### config.mk
export PLATFORM = ihp-sg13g2
export DESIGN_NAME = fetch_controller
export DESIGN_NICKNAME = d
export VERILOG_FILES = /design/src/rtl/riscv_pkg.sv /design/src/rtl/fetch_controller.sv
export SDC_FILE = /design/constraint.sdc
export NUM_CORES = 1
export LEC_CHECK = 0
export ABC_AREA = 1
export CAP_MARGIN = 20
export CELL_PAD_IN_SITES_DETAIL_PLACEMENT = 1
export CELL_PAD_IN_SITES_GLOBAL_PLACEMENT = 1
export CORE_ASPECT_RATIO = 1.2
export CORE_MARGIN = 20
export CORE_UTILIZATION = 43
export DETAILED_ROUTE_END_ITERATION = 10
export DONT_BUFFER_PORTS = 1
export MAX_ROUTING_LAYER = Metal4
export PLACE_DENSITY = 0.88
export SLEW_MARGIN = 30
export SYNTH_ARGS = -nofsm -noshare
export SYNTH_HDL_FRONTEND = slang
export SYNTH_SLANG_ARGS = --single-unit
### constraint.sdc
create_clock -name clk_i -period 2.16 [get_ports clk_i]
set_clock_uncertainty 0.05 [all_clocks]
set_input_delay 0.216 -clock clk_i [delete_from_list [all_inputs] [get_ports clk_i]]
set_output_delay 0.216 -clock clk_i [all_outputs]
set_load 0.1 [all_outputs]
### src/rtl/riscv_pkg.sv
// Shared types and constants for the instruction fetch front end.
package riscv_pkg;

    localparam int XLEN        = 32;
    localparam int INSTR_BYTES = 4;

    localparam logic [XLEN-1:0] NOP_INSTR = 32'h0000_0013;
    localparam logic [XLEN-1:0] PC_STEP   = XLEN'(INSTR_BYTES);

    // Fetch sequencer states; at most one memory transaction is in flight.
    typedef enum logic [2:0] {
        BOOT  = 3'd0,
        REQ   = 3'd1,
        WAIT  = 3'd2,
        VALID = 3'd3,
        FLUSH = 3'd4
    } fetch_state_e;

endpackage

### src/rtl/fetch_controller.sv
// Single-outstanding instruction fetch controller.
//
// Handshakes: imem request is held (address stable) until imem_gnt_i is seen
// with imem_req_o high; the response is the single imem_rvalid_i pulse that
// follows. Decode transfer completes on a cycle where instr_valid_o and
// instr_ready_i are both high; while valid is high and ready is low,
// instr_o / instr_pc_o are held. A redirect wins over every other event in
// the cycle it is sampled, including a decode handshake.
module fetch_controller
    import riscv_pkg::*;
#(
    parameter logic [XLEN-1:0] BOOT_ADDR = 32'h0000_0000
) (
    input  logic            clk_i,
    input  logic            reset_i,
    input  logic            redirect_i,
    input  logic [XLEN-1:0] redirect_pc_i,
    output logic            imem_req_o,
    output logic [XLEN-1:0] imem_addr_o,
    input  logic            imem_gnt_i,
    input  logic            imem_rvalid_i,
    input  logic [XLEN-1:0] imem_rdata_i,
    output logic            instr_valid_o,
    input  logic            instr_ready_i,
    output logic [XLEN-1:0] instr_o,
    output logic [XLEN-1:0] instr_pc_o,
    output logic [XLEN-1:0] pc_o,
    output fetch_state_e    state_o
);

    fetch_state_e    state_q, state_d;
    logic [XLEN-1:0] pc_q, pc_d;
    logic [XLEN-1:0] instr_q, instr_d;
    logic [XLEN-1:0] instr_pc_q, instr_pc_d;

    logic            imem_req;
    logic            instr_valid;
    logic [XLEN-1:0] redirect_target;
    logic [XLEN-1:0] pc_next_seq;
    logic            unused_redirect_lsbs;

    // Targets are word aligned; the low two bits of the request are dropped.
    assign redirect_target      = {redirect_pc_i[XLEN-1:2], 2'b00};
    assign unused_redirect_lsbs = ^redirect_pc_i[1:0];

    // Sequential PC step, modulo 2^32 so 0xFFFF_FFFC rolls over to zero.
    assign pc_next_seq = pc_q + PC_STEP;

    // State and datapath registers; reset abandons any transaction in flight.
    always_ff @(posedge clk_i or negedge reset_i) begin
        if (!reset_i) begin
            state_q    <= BOOT;
            pc_q       <= {BOOT_ADDR[XLEN-1:2], 2'b00};
            instr_q    <= NOP_INSTR;
            instr_pc_q <= '0;
        end else begin
            state_q    <= state_d;
            pc_q       <= pc_d;
            instr_q    <= instr_d;
            instr_pc_q <= instr_pc_d;
        end
    end

    // Next-state, PC update and output decode for the fetch sequencer.
    always_comb begin
        state_d     = state_q;
        pc_d        = pc_q;
        instr_d     = instr_q;
        instr_pc_d  = instr_pc_q;
        imem_req    = 1'b0;
        instr_valid = 1'b0;

        unique case (state_q)
            BOOT: begin
                state_d = REQ;
                if (redirect_i) begin
                    pc_d = redirect_target;
                end
            end

            REQ: begin
                imem_req = 1'b1;
                if (redirect_i) begin
                    pc_d = redirect_target;
                    // A grant in the same cycle still owes a response that
                    // must be swallowed before the next request goes out.
                    state_d = imem_gnt_i ? FLUSH : REQ;
                end else if (imem_gnt_i) begin
                    state_d = WAIT;
                end
            end

            WAIT: begin
                if (redirect_i) begin
                    pc_d    = redirect_target;
                    state_d = imem_rvalid_i ? REQ : FLUSH;
                end else if (imem_rvalid_i) begin
                    instr_d    = imem_rdata_i;
                    instr_pc_d = pc_q;
                    pc_d       = pc_next_seq;
                    state_d    = VALID;
                end
            end

            VALID: begin
                instr_valid = 1'b1;
                if (redirect_i) begin
                    pc_d    = redirect_target;
                    state_d = REQ;
                end else if (instr_ready_i) begin
                    state_d = REQ;
                end
            end

            FLUSH: begin
                if (redirect_i) begin
                    pc_d = redirect_target;
                end
                // The owed response is dropped whenever it arrives; leaving
                // on it even when a redirect lands in the same cycle avoids
                // waiting for a response that will never come.
                if (imem_rvalid_i) begin
                    state_d = REQ;
                end
            end

            default: begin
                state_d = BOOT;
            end
        endcase
    end

    assign imem_req_o    = imem_req;
    assign imem_addr_o   = pc_q;
    assign pc_o          = pc_q;
    assign instr_valid_o = instr_valid;
    assign instr_o       = instr_q;
    assign instr_pc_o    = instr_pc_q;
    assign state_o       = state_q;

endmodule

==> results of run 1 <==
-- repair_timing --
action | in CTS | in global routing
setup buffers | 0 | 11
gates resized for setup | 0 | 7
hold buffers | 31 | 4
endpoints found under the setup margin | 0 | 11
endpoints found under the hold margin | 31 | 4
-- flip-flops by register name (all words and copies together) (netlist names) --
name,cells
state_o,3
imem_addr_o,30
instr_pc_o,30
instr_o,32
-- per-stage QoR --
step | TNS [ns] | power [mW] | utilization | setup slack [ns]
floorplan | -0.506 | 8.22 | - | -0.152
global route | -0.414 | 10.8 | 0.534 | -0.124
CTS | 0 | 10.5 | 0.525 | 0.0170
global placement | 0 | 8.64 | 0.452 | 0.0976
detailed placement | 0 | 8.74 | 0.452 | 0.0328
finish | 0 | 10.5 | 0.534 | 0.101
-- cells in the mapped netlist --
library cell	count	area, sq um
or3_2	1	14.5
nor2b_1	1	9.07
nand4_1	2	21.8
nor3_1	9	81.6
buf_2	1	9.07
a21oi_1	20	181
nand2b_1	9	81.6
a21o_1	10	127
o21ai_1	80	726
nand2_2	2	21.8
buf_8	1	23.6
xnor2_1	9	131
nor2_1	20	145
nand2_1	67	486
buf_1	53	385
buf_4	2	29.0
a22oi_1	10	108
mux2_1	31	562
nor3_2	5	81.6
tielo	1	7.26
nand3_1	6	54.4
inv_2	2	14.5
inv_1	43	234
dfrbpq_1	95	4650
-- final cells by class --
type	count	share of cell area
sequential	95	0.471
multi-input combinational	282	0.290
timing repair buffer	120	0.123
clock buffer	30	0.0852
inverter	45	0.0258
tie	6	0.00440
clock inverter	1	0.000550
-- power by group --
group | switching, mW | internal (mW)
Sequential | 2.12 | 3.48
Clock | 0.549 | 1.18
Combinational | 2.58 | 0.583
-- cells by family (layout without fill, tap and decap cells) --
group,Yosys count,after routing,synth area share
buffers and inverters,102,196,0.0849
XOR/XNOR,9,9,0.0160
AND/OR/NAND/NOR,122,122,0.122
AO/OA/AOI/OAI,120,120,0.140
multiplexers,31,31,0.0687
flip-flops,95,95,0.568
other,1,6,0.000886
-- worst reg2reg max path: stages, from the launching register on --
cell      delay [ns]
dfrbpq_2        0.19
nand2_2         0.06
nor3_2          0.11
nand4_1         0.13
buf_2           0.11
nor3_2          0.09
nand4_1         0.17
nor3_2          0.12
nand3_1         0.12
nor3_2          0.13
nand3_1         0.18
buf_1           0.12
inv_1           0.05
a21oi_1         0.07
o21ai_1         0.11
nand2b_1        0.08
o21ai_1         0.04
-- worst min path at each step --
stage                     slack (ns)              to  cells past startpoint
after floorplan                 0.22      instr_o[0]                      2
after global placement          0.23      instr_o[4]                      2
after detailed placement        0.24      instr_o[4]                      2
after CTS                      0.003  imem_addr_o[9]                      0
after global routing           0.006   instr_pc_o[9]                      0
final                          -0.02   instr_pc_o[9]                      0
-- routing by layer --
layer   part of all wire  vias up  routed length, microns
Metal5                 0        -                       0
Metal4             0.023        0                     470
Metal3              0.38       66                    7620
Metal2              0.60     1759                   12200
Metal1                 -     1819                       -
-- layout by cell type (no fill, tap or decap), types with 6 or more instances in the layout --
master,count
nand2_1,65
buf_16,16
buf_1,82
tielo,6
a21o_1,10
nor3_1,7
dfrbpq_2,6
inv_1,44
xnor2_1,9
nor2_1,16
dfrbpq_1,89
o21ai_1,80
nor3_2,7
nand2b_1,9
mux2_1,31
a22oi_1,10
dlygate4sd3_1,35
nand3_1,6
buf_2,16
a21oi_1,20
==> metrics.cfg, run 1 <==
[outcome]
outcome = complete, but fails checks
violations = negative hold slack, max-fanout violations

[placed_design]
dpl-instance-area_sq_um = 8370
dp_hpwl_microns = 15200
placed_cells = 502
gp_congestion = 0.698
portBuffers = 0

[cts]
htreeDepth = 4
cts_tree = done
cts_num_sinks = 95
clkTransAtPathRegs_ns = 0.03
cts_buffers = 17
clk_latency_ns = 0.29
clockBufferDepth = 2
root_buffer = buf_8

[die]
die_y_microns = 191
n_tap_cell = 0
die_w_microns = 166
ios = 203
num_rows = 39
start_util = 0.442
dieArea_sq_um = 31700
core-area_sq_um = 18500

[global_routing]
grtUsagemetal3 = 0.111
antenna_found_initial = 0
grt_util_metal2 = 0.237
grt_pass1_wl_microns = 29400
grt_use_metal4 = 0.00173
busiest_layer = Metal2
grt_max_degree = 96
grt-ovfl-total = 0
globalRouteTotalUtil = 0.116
first_global_vias = 3751

[synthesis]
syn_area_per_cell_sq_um = 17.1
synth_area_sq_um = 8190
synth-seq-cells = 95
yosys_warnings = 1
ys_seq_area_frac = 0.568
syn-instance-count = 480
ys_types = 24

[timing]
drv_slew = 0
hold_violations = 23
tightest_slew_ns = 0.894
max_freq_mhz = 486
slew-limit-headroom = 0.643
final-setup-viol-count = 0
drv_fanout = 1
hold_slack_ns = -0.0206
period_minus_slack_ns = 2.06
rsz0062_at_grt = yes
finalCritPeriodShare = 0.953

[critical_path]
r2r_end = imem_addr_o[28]
crit_family = simple AND/OR/NAND/NOR gates
crit_path_end_kind = register
worstPathRequired_ns = 2.27
path_class = reg2reg
ff2ff_path_depth = 16
reg2reg_from = imem_addr_o[2]
cp_common_cell = nor3_2
worst-path-stages = 16
cp_slowest_cell = dfrbpq_2
critPathArrivalTime_ns = 2.17
cp-start-kind = register
crit_end = imem_addr_o[28]
path_max_fanout = 3
reg2reg_slack_ns = 0.10
slowest_delay_ns = 0.19
startpoint = imem_addr_o[2]
path_cells = nand2_2, nor3_2, nand4_1, buf_2, nor3_2, nand4_1, nor3_2, nand3_1, nor3_2, nand3_1, buf_1, inv_1, a21oi_1, o21ai_1, nand2b_1, o21ai_1
path_buf_inv = 3

[final_layout]
diodes = 0
fill_cells = 1196
seq_area_sq_um = 4660
final_cell_area_sq_um = 9900
syn_to_final_growth_pct = 20.9
drive_gt1_frac = 0.0984
multi_input_area_sq_um = 2870
final_nets = 637
finalNonFillerCells = 579

[detailed_routing]
dr_total_vias = 3644
drtPass1Iterations = 4
drc_errors = 0
totalWireLength_microns = 20300
drt-wirelength-per-cell_microns = 35.0
viasPerCell = 6.29
ant_nets = 0
drt_iter0_markers = 163

[hold_path]
worstHoldPathType = in2async

[power_and_ir_drop]
peakVddDrop_v = 0.0135
leakage_nw = 555
p_per_area_nw_per_um2 = 1060

[job]
maxCapViolations = 0

Note: power is estimated with default switching activity, not from simulation.
==> inputs of run 2 (changes only) <==
- ABC_AREA: 1 -> default
- PLACE_DENSITY: 0.88 -> 0.87
==> metrics.cfg, run 2 <==
[outcome]
outcome = complete, but fails checks
violations = negative hold slack, max-fanout violations

[timing]
hold_slack_ns = -0.0186  ; +0.00201 ns
finalCritPeriodShare = 0.922  ; -0.0314
max_freq_mhz = 502  ; +3.4%
rsz0062_at_grt = no
drv_slew = 0  ; unchanged
drv_fanout = 1  ; unchanged
period_minus_slack_ns = 1.99  ; -0.0679 ns
final-setup-viol-count = 0  ; unchanged
fin_ws_ns = 0.169  ; +0.0679 ns
tightest_slew_ns = 0.942  ; +0.0480 ns
slew-limit-headroom = 0.624  ; -0.0192
hold_violations = 51  ; +120%
finalSetupTns_ns = 0  ; unchanged

[die]
num_rows = 40  ; +2.6%
n_tap_cell = 0  ; unchanged
dieArea_sq_um = 32900  ; +3.5%
ios = 203  ; unchanged
start_util = 0.440  ; -0.00147
die_w_microns = 169  ; +1.7%
core-area_sq_um = 19500  ; +4.9%
die_y_microns = 195  ; +1.8%

[final_layout]
largest_register_ffs = 32  ; unchanged
diodes = 0  ; unchanged
final_core_util = 0.509  ; -0.0251
final_cell_mix = dfrbpq_1 (95), buf_1 (60), o21ai_1 (59)
syn_to_final_growth_pct = 15.6
final_nets = 608  ; -4.6%
final_common_cell = dfrbpq_1
drive_gt1_frac = 0.0615  ; -0.0370

[critical_path]
crit_family = buffers and inverters
worst-path-stages = 4  ; -12
slowest_delay_ns = 0.45  ; +0.26 ns
path_cells = buf_1, nor2b_1, nor2b_1, buf_1
ff2ff_path_depth = 5  ; -11
cp_slowest_cell = buf_1
path_buf_inv = 2  ; -1
path_max_fanout = 7  ; +4
r2r_end = imem_addr_o[21]
critPathArrivalTime_ns = 1.73  ; -0.44 ns
crit_path_end_kind = output port
worstPathRequired_ns = 1.89  ; -0.38 ns
reg2reg_slack_ns = 0.30  ; +0.20 ns
crit_end = imem_req_o
reg2reg_from = imem_addr_o[19]
cp-start-kind = register
path_class = reg2out
startpoint = state_o[0]

[cts]
post-cts-setup-buffers = 0  ; unchanged
ctsHoldBuffers = 34  ; +9.7%
cts_num_sinks = 95  ; unchanged
clk_latency_ns = 0.29  ; about the same
clkTransAtPathRegs_ns = 0.03  ; about the same
cts_tree = done
clockBufferDepth = 2  ; unchanged
postCtsResizedCells = 0  ; unchanged
htreeDepth = 4  ; unchanged
root_buffer = buf_8
cts_buffers = 17  ; unchanged

[synthesis]
yosysMostFrequentCell = dfrbpq_1
syn_area_per_cell_sq_um = 17.9  ; +5.0%
ys_types = 31  ; +29%
yosys.area.top_type_share = 0.543  ; -0.0248
yosys.area.top_type = dfrbpq_1
synth_commonest_cells = dfrbpq_1 (95), o21ai_1 (59), buf_1 (52)
synth-seq-cells = 95  ; unchanged
yosys_warnings = 1  ; unchanged
synth_area_leaders = dfrbpq_1 (54%), mux2_1 (9.5%), o21ai_1 (6.3%), buf_1 (4.4%), nand2_1 (2.8%)
ys_seq_area_frac = 0.543  ; -0.0248
synth_area_sq_um = 8560  ; +4.6%
synthFlopType = dfrbpq_1
syn-instance-count = 478  ; -0.42%

[hold_path]
worstHoldPathType = in2async

[global_routing]
grt_max_degree = 96  ; unchanged
antenna_found_initial = 0  ; unchanged
grt-ovfl-total = 0  ; unchanged
first_global_vias = 3875  ; +3.3%
grt_pass1_wl_microns = 32200  ; +9.6%
globalRouteTotalUtil = 0.124  ; +0.00754

[power_and_ir_drop]
p_sw_frac = 0.485  ; -0.0152
p_clk_frac = 0.169  ; +0.005
leakage_nw = 615  ; +11%
p_comb_frac = 0.270  ; -0.031
intPower_mw = 5.00  ; -4.5%
p_per_area_nw_per_um2 = 982  ; -7.4%
power.share.sequential = 0.561  ; +0.027
switchingPower_mw = 4.72  ; -10%
peakVddDrop_v = 0.00986  ; -27%

[detailed_routing]
viasPerCell = 7.16  ; +14%
totalWireLength_microns = 22300  ; +9.9%
metal3_length_microns = 9640  ; +27%
metal2Wirelength_microns = 11800  ; -3.1%
ant_nets = 0  ; unchanged
drt-wirelength-per-cell_microns = 41.5  ; +18%
drtPass1Iterations = 5  ; +1
drt_iter0_markers = 228  ; +40%
drc_errors = 0  ; unchanged
route.metal4.wl_microns = 834  ; +77%
dr_total_vias = 3844  ; +5.5%

[job]
maxCapViolations = 0  ; unchanged

[placed_design]
gp_congestion = 0.733  ; +5.1%
place_ws_ns = 0.329  ; +0.296 ns
portBuffers = 0  ; unchanged
dp_hpwl_microns = 16300  ; +7.1%

run 2: changes by cell type in the layout (fill, tap and decap cells not counted), moves of 8 or more:
cell | previous run | this run
and3_1 | 0 | 8
mux2_1 | 31 | 45
and2_1 | 0 | 9
o21ai_1 | 80 | 59
nand4_1 | 2 | 12
nand2_1 | 65 | 33
inv_1 | 44 | 23
buf_1 | 82 | 60
xnor2_1 | 9 | 0
nand3_1 | 6 | 15
a221oi_1 | 0 | 8
run 2: logic make-up (layout without fill, tap and decap cells):
| logic type | count (synthesis) | in the layout | synth area share |
|---|---|---|---|
| AO/OA/AOI/OAI | 106 | 106 | 0.122 |
| AND/OR/NAND/NOR | 134 | 134 | 0.147 |
| flip-flops | 95 | 95 | 0.543 |
| other | 1 | 6 | 0.000847 |
| multiplexers | 46 | 46 | 0.0977 |
| buffers and inverters | 96 | 150 | 0.0890 |
run 2: stage by stage:
stage	instance area, sq um	std cells	hold WS (ns)	power, mW
global placement	8480	479	0.221	7.92
detailed placement	8510	480	0.226	8.02
CTS	9820	532	0.000735	9.72
finish	9900	537	-0.0186	9.72
floorplan	8600	483	0.213	7.59
global route	9900	537	0.0175	9.99
run 2: power by group through the flow:
stage | clock network, mW | logic [mW] | registers [mW]
after floorplan | 0 | 1.57 | 6.02
after global placement | 0 | 2.48 | 5.44
after detailed placement | 0 | 2.54 | 5.47
after CTS | 1.66 | 2.60 | 5.46
after global routing | 1.73 | 2.75 | 5.52
final | 1.65 | 2.62 | 5.45
run 2: worst min path at each step:
stage	startpoint	end	slack, ns	depth (start not counted)
floorplan	instr_o[0]	instr_o[0]	0.21	2
global placement	instr_o[4]	instr_o[4]	0.22	2
detailed placement	instr_o[1]	instr_o[1]	0.23	2
CTS	redirect_pc_i[30]	imem_addr_o[30]	0.0007	2
global route	reset_i	instr_pc_o[3]	0.02	0
finish	reset_i	instr_pc_o[3]	-0.02	0
run 2: layout make-up:
type | count | area (sq um)
inverter | 22 | 120
multi-input combinational | 286 | 3140
clock buffer | 17 | 749
clock inverter | 1 | 5.44
tie | 6 | 43.5
fill | 1243 | 9550
timing repair buffer | 110 | 1190
sequential | 95 | 4650
run 2: per-layer routing:
layer | GRT usage | share of wire | vias to the layer above
Metal5 | - | 0 | -
Metal4 | 0.000545 | 0.037 | 0
Metal3 | 0.133 | 0.43 | 119
Metal2 | 0.236 | 0.53 | 1904
Metal1 | - | - | 1821
run 2: worst reg2reg max path, delay by kind of cell, from the launching register on:
family / cells / stage delay (ns)
buffers and inverters: 2 / 1.00
DFF: 1 / 0.18
and+or+nand+nor: 1 / 0.24
AOI/OAI and AO/OA: 2 / 0.26
